File: config.mk
export PLATFORM = ihp-sg13g2
export DESIGN_NAME = calc_entry_ctrl_flat
export DESIGN_NICKNAME = d
export VERILOG_FILES = /design/src/rtl/calc_entry_ctrl_if.sv /design/src/rtl/calc_entry_ctrl.sv /design/src/flat_wrapper.sv
export SDC_FILE = /design/constraint.sdc
export NUM_CORES = 1
export LEC_CHECK = 0
export ABC_AREA = 1
export BUFFER_PORTS_ARGS = -buffer_cell sg13g2_buf_2
export CAP_MARGIN = 20
export CORE_MARGIN = 20
export CORE_UTILIZATION = 50
export CTS_CLUSTER_DIAMETER = 30
export DETAILED_ROUTE_END_ITERATION = 7
export PLACE_DENSITY = 0.79
export SETUP_SLACK_MARGIN = 0.2
export SLEW_MARGIN = 30
export SYNTH_ARGS = -nofsm -noshare
export SYNTH_HDL_FRONTEND = slang
export SYNTH_SLANG_ARGS = --single-unit
File: constraint.sdc
create_clock -name clk -period 1.9 [get_ports clk]
set_clock_uncertainty 0.15 [all_clocks]
set_input_delay 0.475 -clock clk [delete_from_list [all_inputs] [get_ports clk]]
set_output_delay 0.475 -clock clk [all_outputs]
set_load 0.01 [all_outputs]
File: src/rtl/calc_entry_ctrl_if.sv
// Keypad-to-calculator entry bus: raw key strobes in, sequencer state and
// BCD operands out. The master is the keypad/arithmetic side, the slave the controller.
interface calc_entry_ctrl_if #(
  parameter int DIGITS = 4
) ();
  localparam int CNT_W = $clog2(DIGITS + 1);

  logic [3:0]          key;
  logic                key_valid;
  logic [1:0]          state;
  logic [4*DIGITS-1:0] operand_a;
  logic [4*DIGITS-1:0] operand_b;
  logic [1:0]          op;
  logic                calc_start;
  logic [CNT_W-1:0]    digit_count;
  logic                digit_overflow;
  logic                disp_sel;

  modport master (
    output key, key_valid,
    input  state, operand_a, operand_b, op, calc_start,
    input  digit_count, digit_overflow, disp_sel
  );

  modport slave (
    input  key, key_valid,
    output state, operand_a, operand_b, op, calc_start,
    output digit_count, digit_overflow, disp_sel
  );
endinterface

File: src/rtl/calc_entry_ctrl.sv
// Keypad entry sequencer for the calculator: builds two BCD operands and an
// operator from hex key codes and pulses calc_start on equals.
module calc_entry_ctrl #(
  parameter int DIGITS = 4
) (
  input  logic              clk,
  input  logic              rst,
  calc_entry_ctrl_if.slave  bus
);
  localparam int W     = 4 * DIGITS;
  localparam int CNT_W = $clog2(DIGITS + 1);

  localparam logic [3:0] KEY_EQ = 4'hD;
  localparam logic [3:0] KEY_CE = 4'hE;
  localparam logic [3:0] KEY_CA = 4'hF;

  typedef enum logic [1:0] {
    ST_IDLE  = 2'b00,
    ST_ENT_A = 2'b01,
    ST_OP    = 2'b10,
    ST_ENT_B = 2'b11
  } state_t;

  state_t           state_r;
  logic [W-1:0]     operand_a_r;
  logic [W-1:0]     operand_b_r;
  logic [1:0]       op_r;
  logic             calc_start_r;
  logic [CNT_W-1:0] digit_count_r;
  logic             digit_overflow_r;
  logic             disp_sel_r;

  logic             is_digit_s;
  logic             is_op_s;
  logic [1:0]       op_code_s;
  logic [W-1:0]     digit_ext_s;
  logic [W-1:0]     cur_opnd_s;
  logic [W-1:0]     entry_val_s;
  logic [CNT_W-1:0] entry_cnt_s;
  logic             entry_full_s;

  // Append one BCD digit at the least significant end; the top digit falls off.
  function automatic logic [W-1:0] shift_in(input logic [W-1:0] v, input logic [3:0] d);
    logic [W+3:0] t;
    t = {v, d};
    return t[W-1:0];
  endfunction

  // Number of significant digits in an operand; a zero operand still counts as one digit.
  function automatic logic [CNT_W-1:0] digit_len(input logic [W-1:0] v);
    logic [CNT_W-1:0] n;
    n = CNT_W'(1);
    for (int i = 0; i < DIGITS; i++) begin
      if (v[4*i +: 4] != 4'h0) begin
        n = CNT_W'(i + 1);
      end else begin
        n = n;
      end
    end
    return n;
  endfunction

  // Key decode and the candidate result of entering a digit into the active operand.
  always_comb begin
    is_digit_s   = (bus.key <= 4'd9);
    is_op_s      = (bus.key >= 4'hA) && (bus.key <= 4'hC);
    op_code_s    = bus.key[1:0] + 2'd2;   // A->00, B->01, C->10
    digit_ext_s  = W'(bus.key);
    cur_opnd_s   = (state_r == ST_ENT_B) ? operand_b_r : operand_a_r;
    entry_val_s  = cur_opnd_s;
    entry_cnt_s  = digit_count_r;
    entry_full_s = 1'b0;
    if ((digit_count_r == CNT_W'(1)) && (cur_opnd_s == {W{1'b0}})) begin
      entry_val_s = digit_ext_s;
    end else if (digit_count_r == CNT_W'(DIGITS)) begin
      entry_full_s = 1'b1;
    end else begin
      entry_val_s = shift_in(cur_opnd_s, bus.key);
      entry_cnt_s = digit_count_r + CNT_W'(1);
    end
  end

  // Operand/operator sequencer with registered outputs and one-cycle pulses.
  always_ff @(posedge clk) begin
    if (rst) begin
      state_r          <= ST_IDLE;
      operand_a_r      <= {W{1'b0}};
      operand_b_r      <= {W{1'b0}};
      op_r             <= 2'b00;
      calc_start_r     <= 1'b0;
      digit_count_r    <= {CNT_W{1'b0}};
      digit_overflow_r <= 1'b0;
      disp_sel_r       <= 1'b0;
    end else begin
      calc_start_r     <= 1'b0;
      digit_overflow_r <= 1'b0;
      if (!bus.key_valid) begin
        state_r <= state_r;
      end else if (bus.key == KEY_CA) begin
        state_r       <= ST_IDLE;
        operand_a_r   <= {W{1'b0}};
        operand_b_r   <= {W{1'b0}};
        op_r          <= 2'b00;
        digit_count_r <= {CNT_W{1'b0}};
        disp_sel_r    <= 1'b0;
      end else begin
        case (state_r)
          ST_IDLE: begin
            if (is_digit_s) begin
              operand_a_r   <= digit_ext_s;
              operand_b_r   <= {W{1'b0}};
              op_r          <= 2'b00;
              digit_count_r <= CNT_W'(1);
              state_r       <= ST_ENT_A;
            end else begin
              state_r <= ST_IDLE;
            end
          end
          ST_ENT_A: begin
            if (is_digit_s) begin
              operand_a_r      <= entry_val_s;
              digit_count_r    <= entry_cnt_s;
              digit_overflow_r <= entry_full_s;
            end else if (is_op_s) begin
              op_r          <= op_code_s;
              digit_count_r <= {CNT_W{1'b0}};
              state_r       <= ST_OP;
            end else if (bus.key == KEY_CE) begin
              operand_a_r   <= {W{1'b0}};
              digit_count_r <= {CNT_W{1'b0}};
              state_r       <= ST_IDLE;
            end else begin
              state_r <= ST_ENT_A;
            end
          end
          ST_OP: begin
            if (is_digit_s) begin
              operand_b_r   <= digit_ext_s;
              digit_count_r <= CNT_W'(1);
              disp_sel_r    <= 1'b1;
              state_r       <= ST_ENT_B;
            end else if (is_op_s) begin
              op_r <= op_code_s;
            end else if (bus.key == KEY_CE) begin
              // Back to editing A: count reflects the digits A already holds.
              digit_count_r <= digit_len(operand_a_r);
              state_r       <= ST_ENT_A;
            end else begin
              state_r <= ST_OP;
            end
          end
          ST_ENT_B: begin
            if (is_digit_s) begin
              operand_b_r      <= entry_val_s;
              digit_count_r    <= entry_cnt_s;
              digit_overflow_r <= entry_full_s;
            end else if (bus.key == KEY_EQ) begin
              calc_start_r  <= 1'b1;
              digit_count_r <= {CNT_W{1'b0}};
              disp_sel_r    <= 1'b0;
              state_r       <= ST_IDLE;
            end else if (bus.key == KEY_CE) begin
              operand_b_r   <= {W{1'b0}};
              digit_count_r <= {CNT_W{1'b0}};
              disp_sel_r    <= 1'b0;
              state_r       <= ST_OP;
            end else begin
              state_r <= ST_ENT_B;
            end
          end
          default: begin
            state_r       <= ST_IDLE;
            operand_a_r   <= {W{1'b0}};
            operand_b_r   <= {W{1'b0}};
            op_r          <= 2'b00;
            digit_count_r <= {CNT_W{1'b0}};
            disp_sel_r    <= 1'b0;
          end
        endcase
      end
    end
  end

  assign bus.state          = state_r;
  assign bus.operand_a      = operand_a_r;
  assign bus.operand_b      = operand_b_r;
  assign bus.op             = op_r;
  assign bus.calc_start     = calc_start_r;
  assign bus.digit_count    = digit_count_r;
  assign bus.digit_overflow = digit_overflow_r;
  assign bus.disp_sel       = disp_sel_r;
endmodule

File: src/flat_wrapper.sv
// flat-port wrapper written by rule: the top's interface ports become plain ports
module calc_entry_ctrl_flat 
#(
  parameter int DIGITS = 4
)
  (clk, rst, bus_key, bus_key_valid, bus_state, bus_operand_a, bus_operand_b, bus_op, bus_calc_start, bus_digit_count, bus_digit_overflow, bus_disp_sel);
  calc_entry_ctrl_if #(.DIGITS(DIGITS)) bus_i ();
  input  logic clk;
  input  logic rst;
  input wire logic [$bits(bus_i.key)-1:0] bus_key;
  input wire logic [$bits(bus_i.key_valid)-1:0] bus_key_valid;
  output wire logic [$bits(bus_i.state)-1:0] bus_state;
  output wire logic [$bits(bus_i.operand_a)-1:0] bus_operand_a;
  output wire logic [$bits(bus_i.operand_b)-1:0] bus_operand_b;
  output wire logic [$bits(bus_i.op)-1:0] bus_op;
  output wire logic [$bits(bus_i.calc_start)-1:0] bus_calc_start;
  output wire logic [$bits(bus_i.digit_count)-1:0] bus_digit_count;
  output wire logic [$bits(bus_i.digit_overflow)-1:0] bus_digit_overflow;
  output wire logic [$bits(bus_i.disp_sel)-1:0] bus_disp_sel;
  assign bus_i.key = bus_key;
  assign bus_i.key_valid = bus_key_valid;
  assign bus_state = bus_i.state;
  assign bus_operand_a = bus_i.operand_a;
  assign bus_operand_b = bus_i.operand_b;
  assign bus_op = bus_i.op;
  assign bus_calc_start = bus_i.calc_start;
  assign bus_digit_count = bus_i.digit_count;
  assign bus_digit_overflow = bus_i.digit_overflow;
  assign bus_disp_sel = bus_i.disp_sel;
  calc_entry_ctrl #(.DIGITS(DIGITS)) u_core (.clk(clk), .rst(rst), .bus(bus_i));
endmodule
==> results of run 1 <==
==> final cells by class <==
class	count	area share
multi-input combinational	306	0.415
sequential	42	0.325
timing repair buffer	102	0.140
tie	42	0.0482
inverter	50	0.0459
clock buffer	9	0.0206
clock inverter	6	0.00516
==> power breakdown <==
| part | switching [mW] | total, mW | internal (mW) |
|---|---|---|---|
| registers | 0.0414 | 1.34 | 1.30 |
| logic | 0.297 | 0.477 | 0.180 |
| clock network | 0.219 | 0.403 | 0.184 |
==> synthesized netlist by cell type, types with 2 or more instances <==
cell type   n
a21oi_1    52
a22oi_1     6
and2_1     13
buf_1       9
buf_2       5
buf_4       4
buf_8       3
dfrbpq_1   42
inv_1      44
inv_2       4
inv_4       2
nand2_1    88
nand2_2     5
nand2b_1    3
nand3_1    13
nand4_1     3
nor2_1     39
nor2_2      4
nor2b_1     4
nor3_1      5
nor4_1      2
o21ai_1    63
==> worst paths after layout <==
check,slack [ns],to,depth (start not counted),from
hold reg to reg,0.14,u_core.bus.op[0],2,u_core.bus.op[0]
setup / recovery,0.24,u_core.bus.digit_count[0],13,bus_key[3]
setup reg to reg,0.34,u_core.bus.operand_a[12],8,u_core.bus.digit_count[1]
hold / removal,0.14,u_core.bus.op[0],2,u_core.bus.op[0]
==> placed cells by master (no fill, tap or decap), types with 2 or more instances in the layout <==
| cell | Yosys | routed |
|---|---|---|
| nand2_2 | 5 | 6 |
| buf_1 | 9 | 38 |
| buf_2 | 5 | 59 |
| a21oi_1 | 52 | 52 |
| nor3_1 | 5 | 5 |
| nor2_1 | 39 | 37 |
| tiehi | 1 | 42 |
| nand2_1 | 88 | 87 |
| dfrbpq_1 | 42 | 42 |
| nand3_1 | 13 | 13 |
| and2_1 | 13 | 12 |
| inv_4 | 2 | 2 |
| inv_2 | 4 | 4 |
| nor4_1 | 2 | 2 |
| buf_4 | 4 | 14 |
| nor2_2 | 4 | 6 |
| nand2b_1 | 3 | 3 |
| nand4_1 | 3 | 3 |
| o21ai_1 | 63 | 63 |
| inv_1 | 44 | 50 |
| a22oi_1 | 6 | 6 |
| nor2b_1 | 4 | 4 |
==> worst min-delay path, stage by stage, from the launching register on <==
cell	delay, ns
dfrbpq_1	0.18
inv_1	0.03
a21oi_1	0.05
==> cells by family after synthesis <==
logic type | count (synthesis) | synth area share
AND/OR/NAND/NOR | 182 | 0.280
flip-flops | 42 | 0.395
buffers and inverters | 71 | 0.102
multiplexers | 1 | 0.00348
other | 1 | 0.00139
AO/OA/AOI/OAI | 123 | 0.218
==> state kept, by name, summed over array words and instances, names as in the netlist <==
name,cells
u_core.bus.calc_start,1
u_core.bus.digit_overflow,1
u_core.bus.op,2
u_core.bus.digit_count,3
u_core.bus.operand_a,16
u_core.bus.state,2
u_core.bus.operand_b,16
u_core.bus.disp_sel,1
==> routing by layer <==
layer	GRT usage	part of all wire	vias up	wire length (µm)
Metal2	0.212	0.51	1363	6070
Metal3	0.123	0.42	150	5050
Metal4	0.00141	0.067	0	800
Metal1	-	-	1630	-
Metal5	0	0	-	0
==> repair_timing <==
item	4_1_cts	5_1_grt
pin swaps	0	4
endpoints found under the hold margin	0	0
gates resized for setup	4	9
setup buffers	0	7
setup endpoints to repair	17	21
==> flow_summary_export.csv, run 1 <==
group,metric,value,unit
setup_path,path_cells,"buf_2 -> nand2_2 -> nor2_2 -> nand2_2 -> inv_4 -> nor2_2 -> a21oi_1 -> buf_1 -> nand2_1 -> inv_1 -> nor2_1 -> a21oi_1 -> a21oi_1",
yosys,yosys.cell_types.count,29,
setup_path,start_kind,"primary input",
power,p_leak,255,nW
final_layout,nNetsFinal,560,
floorplan,fp.dieW,142,µm
clock_tree,cts.sinks,42,
final_layout,fin_util,0.633,
sta,period_minus_slack,1.66,ns
yosys,ys_warn_count,1,
clock_tree,clock_path_buffers,2,
sta,drv_slew,0,
sta,final-setup-viol-count,0,
floorplan,die_height,142,µm
final_layout,multi_input_area,2630,µm²
detailed_routing,dr_total_vias,3143,
setup_path,crit_required,1.86,ns
global_routing,grt_start_max_net_pins,9,
clock_tree,path_clk_slew,0.04,ns
setup_path,worstPathArrival,1.63,ns
detailed_routing,ant_nets,0,
setup_path,critPathMaxFanout,6,
run_status,status,"completed",
floorplan,design.die.area,20200,µm²
detailed_routing,post_drt_via_cell_ratio,5.64,
power,power_density,351,nW/µm²
placed_design,numPortBuffers,48,
floorplan,start_util,0.521,
placed_design,placed_area,6080,µm²
power,total_power,2.22,mW
final_layout,design_area,6330,µm²
setup_path,critical-path-top-cell-by-count,"a21oi_1",
clock_tree,root_buffer,"buf_4",
job,max_cap_violations,0,
floorplan,io_pins,49,
placed_design,placedCellCount,535,
yosys,yosysSeqAreaShare,0.395,
setup_path,critical_path.n_buffers_inverters,4,
clock_tree,htreeDepth,3,
floorplan,coreArea,10000,µm²
final_layout,n_antenna_cell,0,
setup_path,cp_slowest_cell,"nand2_2",
global_routing,grt_remaining_overflow,0,
final_layout,ff_latch_area,2060,µm²
clock_tree,worstSkewPairLatency,0.24,ns
worst_hold_path,min_path_type,"reg2reg",
detailed_routing,drc,0,
global_routing,grt_pass1_wl,18700,µm
floorplan,num_rows,26,
sta,timing.fmax,601,MHz
yosys,ys_top_cells_by_area,"dfrbpq_1 40%, nand2_1 12%, o21ai_1 11%",
yosys,syn_inst,420,
final_layout,syn2layout_area_growth,21.5,%
final_layout,fillers,563,
sta,tns,0,ns
yosys,syn_area,5210,µm²
floorplan,taps,0,
power,ir_drop,0.00545,V
clock_tree,cts_buffers,9,
detailed_routing,drtPass1Iterations,4,
setup_path,crit_family,"simple AND/OR/NAND/NOR gates",
clock_tree,cts_hold_buffers,0,
yosys,syn_area_per_cell,12.4,µm²
clock_tree,cts_tree,"built",
placed_design,place.gp.congestion,0.489,
yosys,post-synth-top-area-fraction,0.395,
placed_design,hpwl,9580,µm
yosys,ys_ff_latch,42,
sta,grt_setup_unrepaired,"yes",
sta,worst_slack,0.236,ns
yosys,ys.flop_type,"dfrbpq_1",
sta,fanout_violations,0,
sta,final.period_utilization,0.876,
global_routing,grt_usage,0.0814,
global_routing,grt_pass1_vias,3037,
sta,hold_viol,0,
setup_path,max_stage_delay,0.13,ns
final_layout,drive_gt1_frac,0.169,
sta,worst_pin_slew,0.274,ns
detailed_routing,wl_per_cell,21.4,µm
yosys,yosys.area.top_type,"dfrbpq_1",
sta,maxSlewHeadroom,0.891,
setup_path,cp-end-kind,"flop",
setup_path,critical_path_class,"in2reg",
detailed_routing,wl,11900,µm
detailed_routing,drt_iter0_markers,254,
final_layout,fin_cells,557,
global_routing,antenna_found_initial,0,
placed_design,post-place-ws,-0.0768,ns
sta,whs,0.136,ns
(Power assumes the default switching activity.)
==> inputs of run 2 (changes only) <==
--- a/config.mk
+++ b/config.mk
@@ -5,14 +5,13 @@
 export SDC_FILE = /design/constraint.sdc
 export NUM_CORES = 1
 export LEC_CHECK = 0
-export ABC_AREA = 1
 export BUFFER_PORTS_ARGS = -buffer_cell sg13g2_buf_2
 export CAP_MARGIN = 20
 export CORE_MARGIN = 20
-export CORE_UTILIZATION = 50
+export CORE_UTILIZATION = 30
 export CTS_CLUSTER_DIAMETER = 30
 export DETAILED_ROUTE_END_ITERATION = 7
-export PLACE_DENSITY = 0.79
+export PLACE_DENSITY = 0.55
 export SETUP_SLACK_MARGIN = 0.2
 export SLEW_MARGIN = 30
 export SYNTH_ARGS = -nofsm -noshare
==> run 2 against run 1 <==
Against the previous run:
- die area rose by 40%
- cell count fell by 23%
- maximum frequency rose by 5.5%
- via count fell by 15%
- flip-flop and latch count did not move
- register-to-register slack improved by 0.04 ns
- cell area shrank 8.2%
- sequential share of layout area grew 2.9 points
- sequential power decreased by 9%
- global-route usage is 2.2 points lower
- non-clock buffer count decreased by 25
- combinational power down 66%
- largest cell class unchanged
- highest routed layer is now Metal5
==> flow_summary_export.csv, run 2 <==
group,metric,value,unit
run_status,status,"completed",
sta,tns,0,ns
setup_path,critical-path-top-cell-by-count,"buf_1",
power,power_density,306,nW/µm²
clock_tree,root_buffer,"buf_4",
detailed_routing,routedLengthmetal2,6040,µm
floorplan,coreArea,15900,µm²
setup_path,critical_path_class,"in2reg",
clock_tree,clock_path_buffers,2,
detailed_routing,wl,11900,µm
final_layout,n_antenna_cell,0,
sta,drv_slew,0,
setup_path,crit_required,1.86,ns
yosys,ys_warn_count,1,
worst_hold_path,min_path_type,"reg2reg",
yosys,syn_area_per_cell,15.6,µm²
floorplan,design.die.area,28200,µm²
clock_tree,cts_setup_buffers,0,
setup_path,r2r_slack,0.38,ns
detailed_routing,drtPass1Iterations,4,
floorplan,die_height,168,µm
final_layout,final_common_cell,"buf_2",
setup_path,start_kind,"primary input",
setup_path,reg2regPathDepth,6,
floorplan,io_pins,49,
global_routing,grt_pass1_wl,18600,µm
global_routing,grt_usage,0.0590,
worst_hold_path,min-delay-start,"u_core.bus.operand_a[0]",
detailed_routing,ant_nets,0,
final_layout,layout_common_cells,"49 x buf_2, 43 x nand2_1, 42 x dfrbpq_1, 42 x tiehi, 36 x o21ai_1",
setup_path,critPathMaxFanout,8,
sta,worst_pin_slew,0.341,ns
floorplan,start_util,0.309,
yosys,yosysMostFrequentCell,"nand2_1",
yosys,yosys.area.top_type,"dfrbpq_1",
sta,final.period_utilization,0.830,
sta,period_minus_slack,1.58,ns
sta,maxSlewHeadroom,0.864,
yosys,yosys.cell_types.count,30,
global_routing,grt_pass1_vias,2671,
detailed_routing,dr_total_vias,2679,
job,max_cap_violations,0,
sta,grt_setup_unrepaired,"no",
clock_tree,worstSkewPairLatency,0.23,ns
yosys,ys_ff_latch,42,
global_routing,grt_start_max_net_pins,9,
clock_tree,cts.sinks,42,
detailed_routing,metal3WireLength,5450,µm
yosys,ys.flop_type,"dfrbpq_1",
detailed_routing,drc,0,
yosys,ys_top_cells_by_area,"dfrbpq_1 42%, mux4_1 7.8%, o21ai_1 6.7%",
yosys,yosysSeqAreaShare,0.420,
global_routing,grt_remaining_overflow,0,
final_layout,nNetsFinal,430,
clock_tree,cts_buffers,9,
yosys,syn_area,4900,µm²
sta,timing.fmax,634,MHz
detailed_routing,drt_iter0_markers,225,
yosys,post-synth-top-area-fraction,0.420,
final_layout,syn2layout_area_growth,18.5,%
detailed_routing,post_drt_via_cell_ratio,6.27,
floorplan,taps,0,
clock_tree,htreeDepth,3,
clock_tree,cts_tree,"built",
setup_path,reg2reg_to,"u_core.bus.operand_b[7]",
setup_path,cp-end-kind,"flop",
sta,fanout_violations,0,
setup_path,critical_path.n_buffers_inverters,4,
worst_hold_path,min_to,"u_core.bus.operand_a[0]",
worst_hold_path,whs_path_depth,2,
yosys,syn_inst,315,
floorplan,fp.dieW,168,µm
yosys,synth.top_cells.by_count,"43 x nand2_1, 42 x dfrbpq_1, 36 x o21ai_1, 20 x inv_1",
setup_path,path_cells,"buf_2 -> o21ai_1 -> buf_1 -> buf_1 -> and2_1 -> a221oi_1 -> buf_1 -> nor3_1 -> a21o_1",
detailed_routing,wl_metal4,427,µm
setup_path,worstReg2RegStart,"u_core.bus.state[1]",
placed_design,hpwl,9320,µm
floorplan,num_rows,33,
clock_tree,path_clk_slew,0.04,ns
power,p_leak,644,nW
global_routing,antenna_found_initial,0,
clock_tree,cts_resized,0,
placed_design,numPortBuffers,48,
clock_tree,cts_hold_buffers,0,
placed_design,place.gp.congestion,0.502,
setup_path,worstPathArrival,1.54,ns
sta,hold_viol,0,
setup_path,crit_family,"buffers and inverters",
power,ir_drop,0.00276,V
sta,final-setup-viol-count,0,
detailed_routing,wl_per_cell,27.9,µm
setup_path,max_stage_delay,0.18,ns
sta,whs,0.158,ns
final_layout,drive_gt1_frac,0.143,
setup_path,cp_slowest_cell,"buf_1",
run 2: cell count changes after synthesis, moves of 5 or more:
cell,delta
nand2_1,-45
a21oi_1,-40
o21ai_1,-27
inv_1,-24
nor2_1,-23
a21o_1,+10
mux4_1,+10
nor3_1,+10
nor4_1,+8
a221oi_1,+7
and2_1,-6
or4_1,+6
nand2_2,-5
nor2b_1,+5
run 2: final cells by class:
type | count | area [µm²]
repair buffers | 77 | 671
inverters | 20 | 109
flip-flops and latches | 42 | 2060
clock inverters | 6 | 32.7
clock buffers | 9 | 131
tie cells | 42 | 305
fillers | 1060 | 10100
multi-input cells | 231 | 2500
run 2: through the flow:
| step | power, mW | area (µm²) | utilization | instances | setup slack (ns) |
|---|---|---|---|---|---|
| 2_1_floorplan | 1.34 | 5200 | - | 356 | 0.349 |
| 3_3_place_gp | 1.39 | 5640 | 0.356 | 412 | 0.109 |
| 3_5_place_dp | 1.39 | 5640 | 0.356 | 412 | 0.106 |
| 4_1_cts | 1.80 | 5810 | 0.366 | 427 | 0.358 |
| 5_1_grt | 1.85 | 5810 | 0.366 | 427 | 0.216 |
| 6_report | 1.78 | 5810 | 0.366 | 427 | 0.323 |
run 2: worst max-delay path by stage:
stage	startpoint	to	depth (start not counted)
CTS	bus_key[1]	u_core.bus.operand_b[5]	9
global route	u_core.bus.state[1]	u_core.bus.digit_count[1]	6
floorplan	bus_key[2]	u_core.bus.operand_a[10]	7
detailed placement	bus_key[1]	u_core.bus.operand_b[5]	9
global placement	bus_key[1]	u_core.bus.operand_a[4]	7
finish	bus_key[1]	u_core.bus.operand_b[6]	9
run 2: cells by family after synthesis:
group	after synthesis	synth area share
compound gates	72	0.151
buf+inv	41	0.0681
flops	42	0.420
mux	13	0.0889
other cells	1	0.00148
simple gates	146	0.270
run 2: where the power goes:
group,internal (mW),switching (mW)
registers,1.21,0.00879
logic,0.0568,0.103
clock network,0.184,0.218
total,1.45,0.330
run 2: per-layer routing:
metal	share of wire	vias up	GRT usage
Metal5	0.0012	-	0
Metal4	0.036	2	0.000808
Metal3	0.46	85	0.0941
Metal2	0.51	1240	0.148
Metal1	-	1352	-
run 2: tightest hold or removal path, cell delays in order, from the launching register on:
cell and delay, ns:
dfrbpq_1 0.19, nand2_1 0.04, o21ai_1 0.04
==> inputs of run 3 (changes only) <==
--- a/config.mk
+++ b/config.mk
@@ -5,13 +5,14 @@
 export SDC_FILE = /design/constraint.sdc
 export NUM_CORES = 1
 export LEC_CHECK = 0
+export ABC_AREA = 1
 export BUFFER_PORTS_ARGS = -buffer_cell sg13g2_buf_2
 export CAP_MARGIN = 20
 export CORE_MARGIN = 20
 export CORE_UTILIZATION = 30
 export CTS_CLUSTER_DIAMETER = 30
 export DETAILED_ROUTE_END_ITERATION = 7
-export PLACE_DENSITY = 0.55
+export PLACE_DENSITY = 0.54
 export SETUP_SLACK_MARGIN = 0.2
 export SLEW_MARGIN = 30
 export SYNTH_ARGS = -nofsm -noshare
==> constraint.sdc (replaced) <==
create_clock -name clk -period 1.65 [get_ports clk]
set_clock_uncertainty 0.15 [all_clocks]
set_input_delay 0.4125 -clock clk [delete_from_list [all_inputs] [get_ports clk]]
set_output_delay 0.4125 -clock clk [all_outputs]
set_load 0.01 [all_outputs]
==> run 3 against run 2 <==
Against the previous run:
- routed wire length increased by 13%
- register-to-register slack worse by 0.14 ns
- critical path depth grew 3
- flip-flop and latch count unchanged
- cell area rose by 20%
- total power increased by 50%
- global-route usage rose by 0.34 points
- first-iteration DRC count rose by 5.3%
- count of clock-buffer cells in the layout is the same
- critical path type unchanged
==> flow_summary_export.csv, run 3 (synthesis results as in run 1) <==
group,metric,value,unit
floorplan,num_rows,34,
power,internal-power,1.98,mW
detailed_routing,drt_iter0_markers,237,
setup_path,cp-end-kind,"flop",
power,p_leak,643,nW
power,netSwitchingFraction,0.254,
setup_path,path_cells,"buf_16 -> nand2_2 -> nor2_2 -> nand2_2 -> inv_4 -> nor2_1 -> nor3_1 -> and2_1 -> buf_8 -> buf_4 -> o21ai_1 -> a21oi_1",
detailed_routing,drc,0,
clock_tree,cts_tree,"built",
worst_hold_path,min_path_type,"reg2reg",
clock_tree,worstSkewPairLatency,0.23,ns
floorplan,coreArea,16900,µm²
floorplan,io_pins,49,
sta,drv_slew,0,
detailed_routing,drtPass1Iterations,4,
setup_path,worstPathArrival,1.40,ns
clock_tree,htreeDepth,3,
power,ir_drop,0.00419,V
floorplan,start_util,0.308,
global_routing,grt_pass1_vias,3288,
placed_design,numPortBuffers,48,
floorplan,fp.dieW,172,µm
detailed_routing,ant_nets,0,
detailed_routing,post_drt_via_cell_ratio,5.41,
power,pwr-share-seq,0.581,
final_layout,fin_util,0.414,
power,combinationalPowerShare,0.246,
clock_tree,cts_buffers,9,
clock_tree,root_buffer,"buf_4",
power,p_clk_frac,0.174,
clock_tree,clock_path_buffers,2,
sta,timing.fmax,690,MHz
global_routing,grt_remaining_overflow,0,
sta,maxSlewHeadroom,0.863,
clock_tree,cts.sinks,42,
setup_path,critical-path-top-cell-by-count,"nand2_2",
placed_design,placedCellCount,567,
global_routing,antenna_found_initial,0,
sta,fanout_violations,0,
clock_tree,path_clk_slew,0.05,ns
final_layout,layout_common_cells,"76 x nand2_1, 66 x buf_1, 63 x o21ai_1",
setup_path,max_stage_delay,0.13,ns
final_layout,fin_cells,598,
power,power_density,381,nW/µm²
setup_path,critical_path_class,"in2reg",
sta,hold_viol,0,
sta,grt_setup_unrepaired,"yes",
sta,final-setup-viol-count,0,
final_layout,drive_gt1_frac,0.229,
global_routing,grt_start_max_net_pins,9,
setup_path,crit_required,1.60,ns
setup_path,critPathMaxFanout,8,
setup_path,cp_slowest_cell,"and2_1",
power,power_switching,0.675,mW
sta,worst_pin_slew,0.342,ns
final_layout,syn2layout_area_growth,34.2,%
job,max_cap_violations,0,
floorplan,taps,0,
run_status,status,"completed",
floorplan,design.die.area,29500,µm²
final_layout,n_antenna_cell,0,
global_routing,grt_pass1_wl,20600,µm
floorplan,die_height,172,µm
final_layout,final_common_cell,"nand2_1",
global_routing,grt_usage,0.0625,
final_layout,nNetsFinal,601,
setup_path,start_kind,"primary input",
placed_design,hpwl,10900,µm
sta,final.period_utilization,0.879,
detailed_routing,wl,13500,µm
detailed_routing,wl_per_cell,22.6,µm
sta,period_minus_slack,1.45,ns
final_layout,fillers,1141,
placed_design,place.gp.congestion,0.489,
detailed_routing,dr_total_vias,3237,
-- run 3: cell count changes in the layout (fill, tap and decap cells not counted), sizes merged, moves of 5 or more --
cell / delta
mux4: -10
inv: +30
nand2: +50
buf: +66
a221oi: -7
nor2b: -5
and2: +6
nor4: -8
o21ai: +27
a21o: -10
a21oi: +41
nor3: -9
nor2: +27
or4: -6
-- run 3: final cells by class --
type                       count  area [µm²]  area share
clock inverter                 6        32.7     0.00467
timing repair buffer         143        1420       0.203
multi-input combinational    306        2750       0.393
clock buffer                   9         131      0.0187
tie                           42         305      0.0436
inverter                      50         294      0.0420
sequential                    42        2060       0.295
-- run 3: path summary, 6_finish.rpt --
kind,depth (start not counted),end,slack [ns],startpoint
hold / removal,2,u_core.bus.op[0],0.14,u_core.bus.op[0]
setup / recovery,12,u_core.bus.operand_b[2],0.20,bus_key[3]
setup reg to reg,10,u_core.bus.operand_b[2],0.24,u_core.bus.state[1]
hold reg to reg,2,u_core.bus.op[0],0.14,u_core.bus.op[0]
-- run 3: power groups by stage --
stage	Sequential [mW]	Clock, mW	Combinational [mW]
after global placement	1.56	0	0.584
after CTS	1.54	0.486	0.598
final	1.54	0.462	0.653
after floorplan	1.57	0	0.353
after detailed placement	1.56	0	0.585
after global routing	1.55	0.525	0.725
-- run 3: timing repair --
item / CTS / global route
pin swaps: 5 / 13
hold buffers: 0 / 0
cloned: 0 / 0
resized for setup: 15 / 42
setup buffers: 4 / 12
endpoints found under the setup margin: 35 / 38
-- run 3: metal layers --
metal | GRT usage | vias up | part of all wire | wire length (µm)
Metal2 | 0.153 | 1443 | 0.50 | 6770
Metal3 | 0.103 | 79 | 0.46 | 6180
Metal1 | - | 1715 | - | -
Metal5 | 0 | - | 0 | 0
Metal4 | 0 | 0 | 0.041 | 559
-- run 3: critical path, delay by kind of cell --
| kind | cells | cell delay [ns] |
|---|---|---|
| and+or+nand+nor | 6 | 0.55 |
| buffers and inverters | 4 | 0.31 |
| AOI/OAI and AO/OA | 2 | 0.14 |
-- run 3: stage by stage --
step           hold WS [ns]  area (µm²)  power, mW  setup WS, ns  setup TNS (ns)
2_1_floorplan         0.140        5560       1.92        0.0740               0
3_3_place_gp          0.128        6390       2.15       -0.0308          -0.127
3_5_place_dp          0.134        6390       2.15       -0.0803           -1.34
4_1_cts               0.148        6660       2.63         0.198               0
5_1_grt               0.163        6990       2.80        0.0796               0
6_report              0.142        6990       2.66         0.200               0
